## config.mk

```make
export PLATFORM = ihp-sg13g2
export DESIGN_NAME = bin_level_sensor
export DESIGN_NICKNAME = d
export VERILOG_FILES = /design/src/rtl/bin_level_sensor.sv
export SDC_FILE = /design/constraint.sdc
export NUM_CORES = 1
export LEC_CHECK = 0
export BUFFER_PORTS_ARGS = -buffer_cell sg13g2_buf_2
export CAP_MARGIN = 0
export CORE_ASPECT_RATIO = 1.75
export CORE_MARGIN = 22
export CORE_UTILIZATION = 35
export CTS_BUF_LIST = sg13g2_buf_2
export CTS_CLUSTER_DIAMETER = 30
export DETAILED_ROUTE_END_ITERATION = 10
export PLACE_DENSITY = 0.49
export SLEW_MARGIN = 20
export SYNTH_ARGS = -nofsm -noshare
export SYNTH_HDL_FRONTEND = slang
export SYNTH_SLANG_ARGS = --single-unit
```

## constraint.sdc

```tcl
create_clock -name clk -period 1.6 [get_ports clk]
set_input_delay 0.08 -clock clk [delete_from_list [all_inputs] [get_ports clk]]
set_output_delay 0.08 -clock clk [all_outputs]
set_load 0.02 [all_outputs]
```

## src/rtl/bin_level_sensor.sv

```systemverilog
// bin_level_sensor: ultrasonic ranger front end for one bin.
// Fires a trigger pulse, times the synchronized echo width in prescaled ticks,
// converts distance to fill capacity (short echo = full) and smooths the result
// with a 4-sample moving average.
// Ports:
//   clk          system clock
//   rst          synchronous active-low reset
//   enable       run periodic measurements while high
//   echo         asynchronous echo input from the ranger
//   trig         trigger pulse to the ranger
//   bin_cap      averaged capacity, 0 = empty, 255 = full
//   cap_valid    one-cycle pulse when bin_cap updates
//   bin_full     high while bin_cap >= FULL_LEVEL
//   sensor_fault sticky timeout flag, cleared by the next good measurement
module bin_level_sensor #(
   parameter int unsigned PRESCALE       = 4,
   parameter int unsigned TRIG_CYCLES    = 10,
   parameter int unsigned TIMEOUT_CYCLES = 2048,
   parameter int unsigned HOLDOFF_CYCLES = 100,
   parameter int unsigned FULL_LEVEL     = 230
) (
   input  logic       clk,
   input  logic       rst,
   input  logic       enable,
   input  logic       echo,
   output logic       trig,
   output logic [7:0] bin_cap,
   output logic       cap_valid,
   output logic       bin_full,
   output logic       sensor_fault
);

   localparam int unsigned CAP_W     = 8;
   localparam int unsigned SUM_W     = 10;
   localparam int unsigned HIST_N    = 4;
   localparam int unsigned CNT_MAX_A = (TIMEOUT_CYCLES > HOLDOFF_CYCLES) ? TIMEOUT_CYCLES : HOLDOFF_CYCLES;
   localparam int unsigned CNT_MAX   = (CNT_MAX_A > TRIG_CYCLES) ? CNT_MAX_A : TRIG_CYCLES;
   localparam int unsigned CNT_W     = $clog2(CNT_MAX + 1);
   localparam int unsigned PRE_W     = (PRESCALE > 1) ? $clog2(PRESCALE) : 1;

   typedef enum logic [2:0] {
      S_IDLE      = 3'd0,
      S_TRIG      = 3'd1,
      S_WAIT_ECHO = 3'd2,
      S_MEASURE   = 3'd3,
      S_DONE      = 3'd4,
      S_HOLDOFF   = 3'd5
   } state_t;

   state_t             state_q, state_d;
   logic [CNT_W-1:0]   cnt_q, cnt_d;
   logic [PRE_W-1:0]   pre_q, pre_d;
   logic [CAP_W-1:0]   ticks_q, ticks_d;
   logic [CAP_W-1:0]   hist_q [HIST_N];
   logic [CAP_W-1:0]   hist_d [HIST_N];
   logic               hist_valid_q, hist_valid_d;
   logic [CAP_W-1:0]   bin_cap_q, bin_cap_d;
   logic               bin_full_q, bin_full_d;
   logic               cap_valid_q, cap_valid_d;
   logic               fault_q, fault_d;
   logic               trig_q, trig_d;
   logic               echo_meta_q, echo_meta_d;
   logic               echo_s_q, echo_s_d;

   // Scratch values for the per-cycle echo count and the averaging update
   logic [PRE_W-1:0]   pre_base, pre_step;
   logic [CAP_W-1:0]   ticks_base, ticks_step;
   logic [CAP_W-1:0]   raw;
   logic [SUM_W-1:0]   sum;

   assign trig         = trig_q;
   assign bin_cap      = bin_cap_q;
   assign cap_valid    = cap_valid_q;
   assign bin_full     = bin_full_q;
   assign sensor_fault = fault_q;

   // Next-state, counters, averaging and outputs
   always_comb begin
      state_d      = state_q;
      cnt_d        = cnt_q;
      pre_d        = pre_q;
      ticks_d      = ticks_q;
      hist_d       = hist_q;
      hist_valid_d = hist_valid_q;
      bin_cap_d    = bin_cap_q;
      bin_full_d   = bin_full_q;
      cap_valid_d  = 1'b0;
      fault_d      = fault_q;
      echo_meta_d  = echo;
      echo_s_d     = echo_meta_q;
      trig_d       = (state_q == S_TRIG);
      raw          = '0;
      sum          = '0;

      // One echo-high cycle of counting; the detecting WAIT_ECHO cycle starts from zero
      pre_base   = (state_q == S_WAIT_ECHO) ? '0 : pre_q;
      ticks_base = (state_q == S_WAIT_ECHO) ? '0 : ticks_q;
      if (pre_base == PRE_W'(PRESCALE - 1)) begin
         pre_step   = '0;
         ticks_step = (ticks_base == 8'hFF) ? 8'hFF : ticks_base + 8'd1;
      end else begin
         pre_step   = pre_base + PRE_W'(1);
         ticks_step = ticks_base;
      end

      case (state_q)
         S_IDLE: begin
            if (enable) begin
               state_d = S_TRIG;
               cnt_d   = '0;
            end
         end
         S_TRIG: begin
            if (cnt_q == CNT_W'(TRIG_CYCLES - 1)) begin
               state_d = S_WAIT_ECHO;
               cnt_d   = '0;
            end else begin
               cnt_d = cnt_q + CNT_W'(1);
            end
         end
         S_WAIT_ECHO: begin
            if (echo_s_q) begin
               state_d = S_MEASURE;
               cnt_d   = '0;
               pre_d   = pre_step;
               ticks_d = ticks_step;
            end else if (cnt_q == CNT_W'(TIMEOUT_CYCLES - 1)) begin
               state_d = S_HOLDOFF;
               cnt_d   = '0;
               fault_d = 1'b1;
            end else begin
               cnt_d = cnt_q + CNT_W'(1);
            end
         end
         S_MEASURE: begin
            if (!echo_s_q) begin
               state_d = S_DONE;
               cnt_d   = '0;
            end else if (cnt_q == CNT_W'(TIMEOUT_CYCLES - 1)) begin
               state_d = S_HOLDOFF;
               cnt_d   = '0;
               fault_d = 1'b1;
            end else begin
               cnt_d   = cnt_q + CNT_W'(1);
               pre_d   = pre_step;
               ticks_d = ticks_step;
            end
         end
         S_DONE: begin
            // Long echo means far surface, i.e. an emptier bin
            raw = 8'hFF - ticks_q;
            if (!hist_valid_q) begin
               for (int i = 0; i < HIST_N; i++) hist_d[i] = raw;
            end else begin
               hist_d[0] = raw;
               for (int i = 1; i < HIST_N; i++) hist_d[i] = hist_q[i-1];
            end
            sum = SUM_W'(hist_d[0]) + SUM_W'(hist_d[1]) + SUM_W'(hist_d[2]) + SUM_W'(hist_d[3]);
            bin_cap_d    = sum[SUM_W-1:2];
            bin_full_d   = (sum[SUM_W-1:2] >= CAP_W'(FULL_LEVEL));
            cap_valid_d  = 1'b1;
            fault_d      = 1'b0;
            hist_valid_d = 1'b1;
            state_d      = S_HOLDOFF;
            cnt_d        = '0;
         end
         S_HOLDOFF: begin
            if (cnt_q == CNT_W'(HOLDOFF_CYCLES - 1)) begin
               state_d = enable ? S_TRIG : S_IDLE;
               cnt_d   = '0;
            end else begin
               cnt_d = cnt_q + CNT_W'(1);
            end
         end
         default: begin
            state_d = S_IDLE;
            cnt_d   = '0;
         end
      endcase
   end

   // State and output registers
   always_ff @(posedge clk) begin
      if (!rst) begin
         state_q      <= S_IDLE;
         cnt_q        <= '0;
         pre_q        <= '0;
         ticks_q      <= '0;
         for (int i = 0; i < HIST_N; i++) hist_q[i] <= '0;
         hist_valid_q <= 1'b0;
         bin_cap_q    <= '0;
         bin_full_q   <= 1'b0;
         cap_valid_q  <= 1'b0;
         fault_q      <= 1'b0;
         trig_q       <= 1'b0;
         echo_meta_q  <= 1'b0;
         echo_s_q     <= 1'b0;
      end else begin
         state_q      <= state_d;
         cnt_q        <= cnt_d;
         pre_q        <= pre_d;
         ticks_q      <= ticks_d;
         for (int i = 0; i < HIST_N; i++) hist_q[i] <= hist_d[i];
         hist_valid_q <= hist_valid_d;
         bin_cap_q    <= bin_cap_d;
         bin_full_q   <= bin_full_d;
         cap_valid_q  <= cap_valid_d;
         fault_q      <= fault_d;
         trig_q       <= trig_d;
         echo_meta_q  <= echo_meta_d;
         echo_s_q     <= echo_s_d;
      end
   end

endmodule

```

==> results.yml, run 1 <==
drt:
  viasPerCell: 5.35
  dr.pass1.iters: 4
  route.detailed.drc: 0
  drt_iter0_drc: 215
  antenna_left: 0
  drt-wirelength-per-cell_um: 19.9
  via_count: 4569
  routed_wl_um: 17000
cells_and_area:
  area_growth_pct: 25.7
  layout_commonest_cell: "buf_1"
  drive_gt1_share_pct: 11.9
  register_area_um2: 3140
  final_cell_area_um2: 10200
  num_antenna_cells: 0
  nets: 846
  multiInputGateArea_um2: 4470
  fillers: 1511
  layout_common_cells: "buf_1 (164), nor2_1 (102), buf_2 (66)"
  final_cells: 854
timing:
  setup_viol: 7
  max_freq_mhz: 512
  finClkSkew_ps: 18.8
  drv_fanout: 1
  min_period_ps: 1950
  tightest_slew_ps: 374
  setup_slack_ps: -353
  slew_headroom_pct: 85.1
  grt_setup_unrepaired: "yes"
  fin_crit_sh_pct: 122
  hold_viol: 0
  slew_violations: 0
cts:
  cts_tree: "done"
  cts-root-buf: "buf_2"
  clockBufferDepth: 2
  path_clk_slew_ps: 60
  cts_buffers: 17
  h-tree-depth: 4
  clk_latency_ps: 350
  cts_sinks: 64
floorplan:
  coreArea_um2: 23000
  tap_cells: 0
  chipHeight_um: 245
  die_x_um: 159
  boundaryPins: 16
  dieArea_um2: 39000
  std_cell_rows: 53
  start_util_pct: 35.2
synth:
  synth_area_leaders: "dfrbpq_1 (39%), nor2_1 (9.4%), a21oi_1 (7.1%)"
  yosysSeqAreaShare_pct: 38.7
  syn-cell-area_um2: 8090
  synth_comb_area_leader: "simple AND/OR/NAND/NOR gates"
  yosys.area_share.simple_pct: 27.9
  synthCells: 593
  synthMuxAreaShare_pct: 0.897
  synth_seq_cells: 64
  postSynthAreaPerCell_um2: 13.6
  synth_xor_area_share_pct: 8.61
  synth_top_area_share_pct: 38.7
  yosys_warnings: 1
  synth_area_leader_cell: "dfrbpq_1"
  synth_compound_area_share_pct: 16.9
  synth.distinct_cells: 34
  synthFlopType: "dfrbpq_1"
placement:
  dp_hpwl_um: 13600
  port_buffers: 15
  place_area_um2: 9610
  dp.cells: 805
  gp_congestion: 0.472
  place_worst_setup_slack_ps: -371
setup_path:
  crit_path_cell_trace: "buf_2, nor2b_1, or2_1, a21oi_1, o21ai_1, a221oi_1, buf_1, o21ai_1, nand4_1, o21ai_1, a21oi_2, xor2_1, a21oi_2"
  cpMostUsedCell: "o21ai_1"
  critPathArrivalTime_ps: 2170
  slowest_delay_ps: 220
  start_kind: "flip-flop"
  crit_slowest_cell: "dfrbpq_2"
  worstPathRequired_ps: 1820
  cp_max_fo: 6
  rrSetupSlack_ps: -350
  crit_type: "reg -> reg"
  endpoint_kind: "flip-flop"
hold_path:
  hold_class: "in -> reg"
global_route:
  antenna_found_initial: 0
  grt.total_usage_pct: 6.11
  grt_first_pass_wirelength_um: 27300
  grt_pass1_vias: 4323
  grt_remaining_overflow: 0
  grt_max_degree: 17
pwr:
  total_power_uw: 3260
  vdd_drop_max_mv: 6.22
  leakage_uw: 0.821
  power.density_nw_per_um2: 320
outcome:
  violations: "fanout limit, setup timing"
  status: "finished, violations left"
job:
  max_cap_violations: 0
==> metal layers <==
metal | GRT usage (%) | vias to the layer above | wire length [µm]
Metal1 | - | 2496 | -
Metal2 | 18.3 | 1930 | 10700
Metal3 | 7.15 | 143 | 5500
Metal4 | 0.406 | 0 | 833
Metal5 | 0 | - | 0
==> cell type report <==
class | count | area share [%]
Multi-Input combinational cell | 463 | 43.9
Inverter | 24 | 1.32
Tie cell | 64 | 4.57
Clock buffer | 31 | 2.76
Sequential cell | 64 | 30.9
Timing Repair Buffer | 208 | 16.5
==> worst max-delay path: cells and delay by family (launching register included) <==
family	cells	cell delay (ps)
flops	1	220
xor+xnor	1	120
compound gates	7	870
buf+inv	2	240
simple gates	3	380
==> synthesized netlist by cell type (2+ instances only) <==
cell type / count
nor2_1: 105
dfrbpq_1: 64
a21oi_1: 63
nand2_1: 57
o21ai_1: 46
nor3_1: 35
buf_1: 29
xnor2_1: 28
inv_1: 23
xor2_1: 20
nor2b_1: 16
nand3_1: 13
a221oi_1: 12
and2_1: 9
nand2b_1: 9
a21o_1: 8
a22oi_1: 7
buf_2: 7
nand3b_1: 5
nand4_1: 5
or2_1: 5
mux2_1: 4
nor4_1: 4
and3_1: 3
or4_1: 3
a21oi_2: 2
buf_16: 2
buf_4: 2
nor2b_2: 2
==> registers in the layout, indices dropped and copies added, names as in the netlist <==
| signal | cells |
|---|---|
| echo_meta_q | 1 |
| bin_cap | 8 |
| hist_q | 24 |
| cap_valid | 1 |
| cnt_q | 12 |
| bin_full | 1 |
| state_q | 3 |
| hist_valid_q | 1 |
| echo_s_q | 1 |
| trig | 1 |
| pre_q | 2 |
| sensor_fault | 1 |
| ticks_q | 8 |
==> logic make-up (layout without fill, tap and decap cells) <==
logic type / Yosys count / after routing
xor gates and xnor gates: 48 / 48
other: 1 / 64
and+or+nand+nor: 273 / 273
muxes: 4 / 4
AOI/OAI and AO/OA: 138 / 138
buffers and inverters: 65 / 263
DFF: 64 / 64
==> final timing paths <==
| path | endpoint | depth (start not counted) | from |
|---|---|---|---|
| worst min register to register | echo_s_q | 1 | echo_meta_q |
| worst max-delay path | bin_cap[6] | 13 | hist_valid_q |
| worst max register to register | bin_cap[6] | 13 | hist_valid_q |
| worst min-delay path | state_q[0] | 3 | enable |
==> power by group <==
part	switching, µW	internal, µW	total (µW)
Clock	430	372	802
Combinational	162	96.0	258
Sequential	16.2	2180	2200
==> stage by stage <==
| step | TNS (ps) | hold WS (ps) | util [%] |
|---|---|---|---|
| after CTS | -2050 | 84.7 | 43.5 |
| after detailed placement | -2070 | 248 | 41.8 |
| after global routing | -3160 | 55.0 | 44.3 |
| after global placement | -1980 | 241 | 41.8 |
| final | -1960 | 100 | 44.3 |
| after floorplan | -538 | 171 | - |
==> timing repair <==
action / 4_1_cts / 5_1_grt
pin swaps: 12 / 15
hold buffers: 2 / 0
gates cloned: 0 / 0
setup endpoints to repair: 8 / 17
gates resized for setup: 5 / 27
endpoints found under the hold margin: 5 / 0
setup buffers: 9 / 7
Power figures use the tool's default switching activity.
==> run 2, diff against run 1 <==
--- a/config.mk
+++ b/config.mk
@@ -10,7 +10,7 @@
 export CORE_ASPECT_RATIO = 1.75
 export CORE_MARGIN = 22
 export CORE_UTILIZATION = 35
-export CTS_BUF_LIST = sg13g2_buf_2
+export CTS_BUF_LIST = sg13g2_buf_4
 export CTS_CLUSTER_DIAMETER = 30
 export DETAILED_ROUTE_END_ITERATION = 10
 export PLACE_DENSITY = 0.49
==> run 2 against run 1 <==
Against the previous run:
- the run still ends with fanout limit, setup timing unresolved
- worst hold slack got worse by 85 ps
- clock skew down 12 ps
- non-clock buffer count increased by 2
- wire length is 1.2% higher
- global-route usage hardly changed
- cell area is 0.41% higher
- clock-buffer cell count fell by 14
- critical path type unchanged
- largest power group unchanged
==> results.yml, run 2 (same netlist as run 1, synthesis figures left out) <==
drt:
  route.detailed.drc: 0
  routed_wl_um: 17200
  drt-wirelength-per-cell_um: 20.1
  via_count: 4597
  dr.pass1.iters: 5
  antenna_left: 0
  drt_iter0_drc: 214
  viasPerCell: 5.37
cells_and_area:
  fillers: 1504
  area_growth_pct: 26.2
  final_cell_area_um2: 10200
  layout_common_cells: "buf_1 (169), nor2_1 (102), tiehi (64)"
  multiInputGateArea_um2: 4490
  drive_gt1_share_pct: 10.2
  final_cells: 856
  register_area_um2: 3140
  num_antenna_cells: 0
  largest_reg_flops: 24
  reg_top3: "hist_q: 24 flops, cnt_q: 12 flops"
  layout_commonest_cell: "buf_1"
  top_register: "hist_q"
  nets: 848
floorplan:
  die_x_um: 159
  tap_cells: 0
  dieArea_um2: 39000
  start_util_pct: 35.2
  chipHeight_um: 245
  coreArea_um2: 23000
  boundaryPins: 16
  std_cell_rows: 53
cts:
  cts-root-buf: "buf_4"
  cts_buffers: 17
  cts_sinks: 64
  path_clk_slew_ps: 50
  clockBufferDepth: 2
  h-tree-depth: 4
  cts_tree: "done"
  clk_latency_ps: 290
global_route:
  grt-busiest-layer: "Metal2"
  grt_max_degree: 17
  grt_first_pass_wirelength_um: 27500
  antenna_found_initial: 0
  use_metal4_pct: 0.371
  grt_use_metal3_pct: 7.20
  metal2_usage_pct: 18.5
  grt.total_usage_pct: 6.15
  grt_pass1_vias: 4328
  grt_remaining_overflow: 0
job:
  max_cap_violations: 0
timing:
  drv_fanout: 1
  setup_slack_ps: -390
  finClkSkew_ps: 6.80
  slew_violations: 0
  min_period_ps: 1990
  setup_viol: 7
  max_freq_mhz: 502
  grt_setup_unrepaired: "yes"
  fin_crit_sh_pct: 124
  hold_viol: 0
  slew_headroom_pct: 83.8
  tightest_slew_ps: 406
placement:
  dp.cells: 805
  port_buffers: 15
  place_area_um2: 9610
  place_worst_setup_slack_ps: -371
  dp_hpwl_um: 13600
  gp_congestion: 0.472
setup_path:
  endpoint_kind: "flip-flop"
  r2r_start: "hist_q[17]"
  r2r-end: "bin_cap[6]"
  critPathArrivalTime_ps: 2160
  rr_worst_depth: 15
  worstPathRequired_ps: 1770
  startpoint: "hist_q[17]"
  cp-endpoint: "bin_cap[6]"
  start_kind: "flip-flop"
  cp_max_fo: 4
  crit_type: "reg -> reg"
  rrSetupSlack_ps: -390
pwr:
  leakage_uw: 0.819
  total_power_uw: 3320
  power.density_nw_per_um2: 325
  vdd_drop_max_mv: 6.24
outcome:
  status: "finished, violations left"
  violations: "fanout limit, setup timing"
hold_path:
  hold_class: "in -> reg"
  whs_path_depth: 3
-- run 2: cell type report --
cell class / count / share of cell area [%]
clock inverter: 14 / 0.746
sequential: 64 / 30.8
clock buffer: 17 / 2.42
inverter: 24 / 1.31
timing repair buffer: 210 / 16.3
tie: 64 / 4.55
multi-input combinational: 463 / 43.9
-- run 2: power by group --
| group | switching [µW] | total, µW | internal, µW |
|---|---|---|---|
| Clock | 439 | 852 | 413 |
| Combinational | 163 | 258 | 94.5 |
| Sequential | 16.3 | 2210 | 2200 |
| Total | 618 | 3320 | 2700 |
-- run 2: critical path: stages, from the launching register on --
cell and delay, ps:
dfrbpq_1 210, and2_1 80, o21ai_1 110, buf_1 100, nand2_2 60, buf_1 90, a221oi_1 150, buf_2 130
buf_1 80, a221oi_1 70, o21ai_1 70, nand4_1 180, o21ai_1 210, a21oi_2 120, xor2_1 120, a21oi_2 80
-- run 2: per-stage QoR --
step	util, %	TNS, ps	hold WS (ps)
floorplan	-	-538	171
finish	44.4	-2300	14.6
CTS	43.7	-2050	3.78
detailed placement	41.8	-2070	248
global placement	41.8	-1980	241
global route	44.4	-3370	4.27
-- run 2: per-layer routing --
metal	wire, µm	share of wire [%]
Metal3	5530	32
Metal5	0	0
Metal4	809	4.7
Metal2	10900	63
-- run 2: what timing repair did --
action	4_1_cts	5_1_grt
endpoints found under the setup margin	8	17
setup buffers	10	9
hold buffers	1	0
pin swaps	11	25
hold endpoints to repair	1	0
gates resized for setup	7	23
-- run 2: how the worst min path moves through the flow --
stage | from | end | slack (ps)
2_1_floorplan | echo | echo_meta_q | 170
3_3_place_gp | echo | echo_meta_q | 240
3_5_place_dp | echo | echo_meta_q | 250
4_1_cts | rst | cnt_q[0] | 4
5_1_grt | rst | cnt_q[0] | 4
6_report | rst | cnt_q[0] | 10
==> run 3, diff against run 2 <==
--- a/config.mk
+++ b/config.mk
@@ -5,6 +5,7 @@
 export SDC_FILE = /design/constraint.sdc
 export NUM_CORES = 1
 export LEC_CHECK = 0
+export ABC_AREA = 1
 export BUFFER_PORTS_ARGS = -buffer_cell sg13g2_buf_2
 export CAP_MARGIN = 0
 export CORE_ASPECT_RATIO = 1.75
@@ -13,7 +14,7 @@
 export CTS_BUF_LIST = sg13g2_buf_4
 export CTS_CLUSTER_DIAMETER = 30
 export DETAILED_ROUTE_END_ITERATION = 10
-export PLACE_DENSITY = 0.49
+export PLACE_DENSITY = 0.5
 export SLEW_MARGIN = 20
 export SYNTH_ARGS = -nofsm -noshare
 export SYNTH_HDL_FRONTEND = slang
==> run 3 against run 2 <==
Against the previous run:
- the run still ends with fanout limit, setup timing unresolved
- first-iteration DRC count increased by 8.9%
- wire length shrank 17%
- sequential share of layout area grew 3.9 points
- combinational power rose by 120%
- via count shrank 15%
- clock skew grew 3.2 ps
- cell area fell by 11%
- critical path depth is 4 higher
- critical endpoint is now bin_cap[5]
- clock-buffer cell count unchanged
- fmax increased by 4.1%
==> results.yml, run 3 <==
synth:
  synthCells: 536
  synth_area_leader_cell: "dfrbpq_1"
  syn-cell-area_um2: 7120
  synth_area_leaders: "dfrbpq_1 (44%), nand2_1 (11%), nor2_1 (6.4%)"
  synth.distinct_cells: 29
  synthFlopType: "dfrbpq_1"
  synth_commonest_cells: "nand2_1 (104), inv_1 (76), dfrbpq_1 (64), nor2_1 (63), o21ai_1 (49)"
  synth_top_area_share_pct: 44.0
  postSynthAreaPerCell_um2: 13.3
  yosys_warnings: 1
  yosysSeqAreaShare_pct: 44.0
  synth_seq_cells: 64
  post-synth-top-count-cell: "nand2_1"
timing:
  holdWs_ps: 26.5
  setup_viol: 8
  setup_slack_ps: -311
  finClkSkew_ps: 9.99
  grt_setup_unrepaired: "yes"
  hold_viol: 0
  slew_headroom_pct: 86.6
  min_period_ps: 1910
  slew_violations: 0
  drv_fanout: 1
  fin_crit_sh_pct: 119
  tightest_slew_ps: 337
  tns_ps: -1920
  max_freq_mhz: 523
floorplan:
  dieArea_um2: 35300
  chipHeight_um: 233
  boundaryPins: 16
  start_util_pct: 35.8
  std_cell_rows: 49
  die_x_um: 152
  tap_cells: 0
  coreArea_um2: 19900
job:
  max_cap_violations: 0
setup_path:
  critPathArrivalTime_ps: 2070
  endpoint_kind: "flip-flop"
  start_kind: "flip-flop"
  crit_type: "reg -> reg"
  cp_max_fo: 8
  worstPathRequired_ps: 1760
cells_and_area:
  drive_gt1_share_pct: 12.1
  layout_common_cells: "buf_1 (119), nand2_1 (95), inv_1 (89)"
  final_util_pct: 45.5
  final_cell_area_um2: 9070
  area_growth_pct: 27.3
  nets: 757
  layout_commonest_cell: "buf_1"
  num_antenna_cells: 0
  largest_reg_flops: 24
  reg_top3: "hist_q: 24 flops, cnt_q: 12 flops"
  top_register: "hist_q"
pwr:
  leakage_uw: 0.698
  power.density_nw_per_um2: 405
  vdd_drop_max_mv: 9.92
drt:
  drt-wirelength-per-cell_um: 18.7
  dr.pass1.iters: 8
  route.detailed.drc: 0
  antenna_left: 0
  drt_iter0_drc: 233
  viasPerCell: 5.13
  routed_wl_um: 14300
  via_count: 3929
cts:
  clockBufferDepth: 2
  path_clk_slew_ps: 40
  cts_sinks: 64
  h-tree-depth: 4
  cts_tree: "done"
  clk_latency_ps: 290
  cts_buffers: 17
  cts-root-buf: "buf_4"
global_route:
  grt_first_pass_wirelength_um: 23300
  grt_max_degree: 17
  grt.total_usage_pct: 5.80
  grt_pass1_vias: 3834
  antenna_found_initial: 0
  grt_remaining_overflow: 0
outcome:
  status: "finished, violations left"
  violations: "fanout limit, setup timing"
placement:
  place_area_um2: 8510
  gp_congestion: 0.486
  port_buffers: 15
  dp_hpwl_um: 11400
hold_path:
  hold_class: "in -> reg"
-- run 3: final cells by class --
type | count | area, µm²
fill | 1306 | 10800
multi-input combinational | 378 | 3480
sequential | 64 | 3140
timing repair buffer | 146 | 1180
inverter | 82 | 472
tie | 64 | 464
clock buffer | 17 | 247
clock inverter | 15 | 81.6
-- run 3: per-stage QoR --
| step | cells | setup WS, ps | total power [µW] |
|---|---|---|---|
| 6_report | 766 | -311 | 3670 |
| 3_3_place_gp | 724 | -217 | 2830 |
| 4_1_cts | 759 | -247 | 3700 |
| 3_5_place_dp | 724 | -245 | 2830 |
| 5_1_grt | 766 | -480 | 3870 |
| 2_1_floorplan | 599 | -78.0 | 2650 |
-- run 3: logic make-up (layout without fill, tap and decap cells) --
kind of cell / after synthesis / in the layout / synth area share [%]
and+or+nand+nor: 250 / 250 / 28.5
AOI/OAI and AO/OA: 107 / 107 / 14.6
buffers and inverters: 93 / 260 / 8.51
DFF: 64 / 64 / 44.0
xor gates and xnor gates: 21 / 21 / 4.28
other: 1 / 64 / 0.102
-- run 3: final timing paths --
path	from	end	slack, ps	depth (start not counted)
min	rst	ticks_q[6]	30	3
max	hist_valid_q	bin_cap[5]	-310	19
min reg2reg	echo_meta_q	echo_s_q	260	2
max reg2reg	hist_valid_q	bin_cap[5]	-310	19
-- run 3: repair_timing --
item | in CTS | in global routing
gates cloned | 0 | 0
setup endpoints to repair | 8 | 24
setup buffers | 3 | 8
endpoints found under the hold margin | 1 | 0
gates resized for setup | 6 | 28
hold buffers | 1 | 0
pin swaps | 7 | 18
-- run 3: where the power goes --
group | switching [µW] | internal, µW
Combinational | 344 | 235
Sequential | 22.9 | 2230
Clock | 421 | 414
Total | 788 | 2880
-- run 3: critical path, stage by stage (launching register included) --
cell	delay, ps
dfrbpq_2	290
buf_8	130
buf_1	80
a21oi_2	70
inv_2	40
nand2_1	50
o21ai_1	70
xor2_1	180
xnor2_1	160
xnor2_1	140
nand2_2	70
nand2_2	40
nand2_2	50
nand2_2	40
nand2_2	60
nand2_2	40
xor2_1	110
nor2_2	50
nor2b_1	60
nor2_1	40
-- run 3: per-layer routing --
layer | vias up | wire length [µm] | global-route usage [%]
Metal3 | 87 | 4910 | 7.37
Metal2 | 1667 | 8750 | 17.1
Metal1 | 2173 | - | -
Metal5 | - | 34 | 0
Metal4 | 2 | 615 | 0
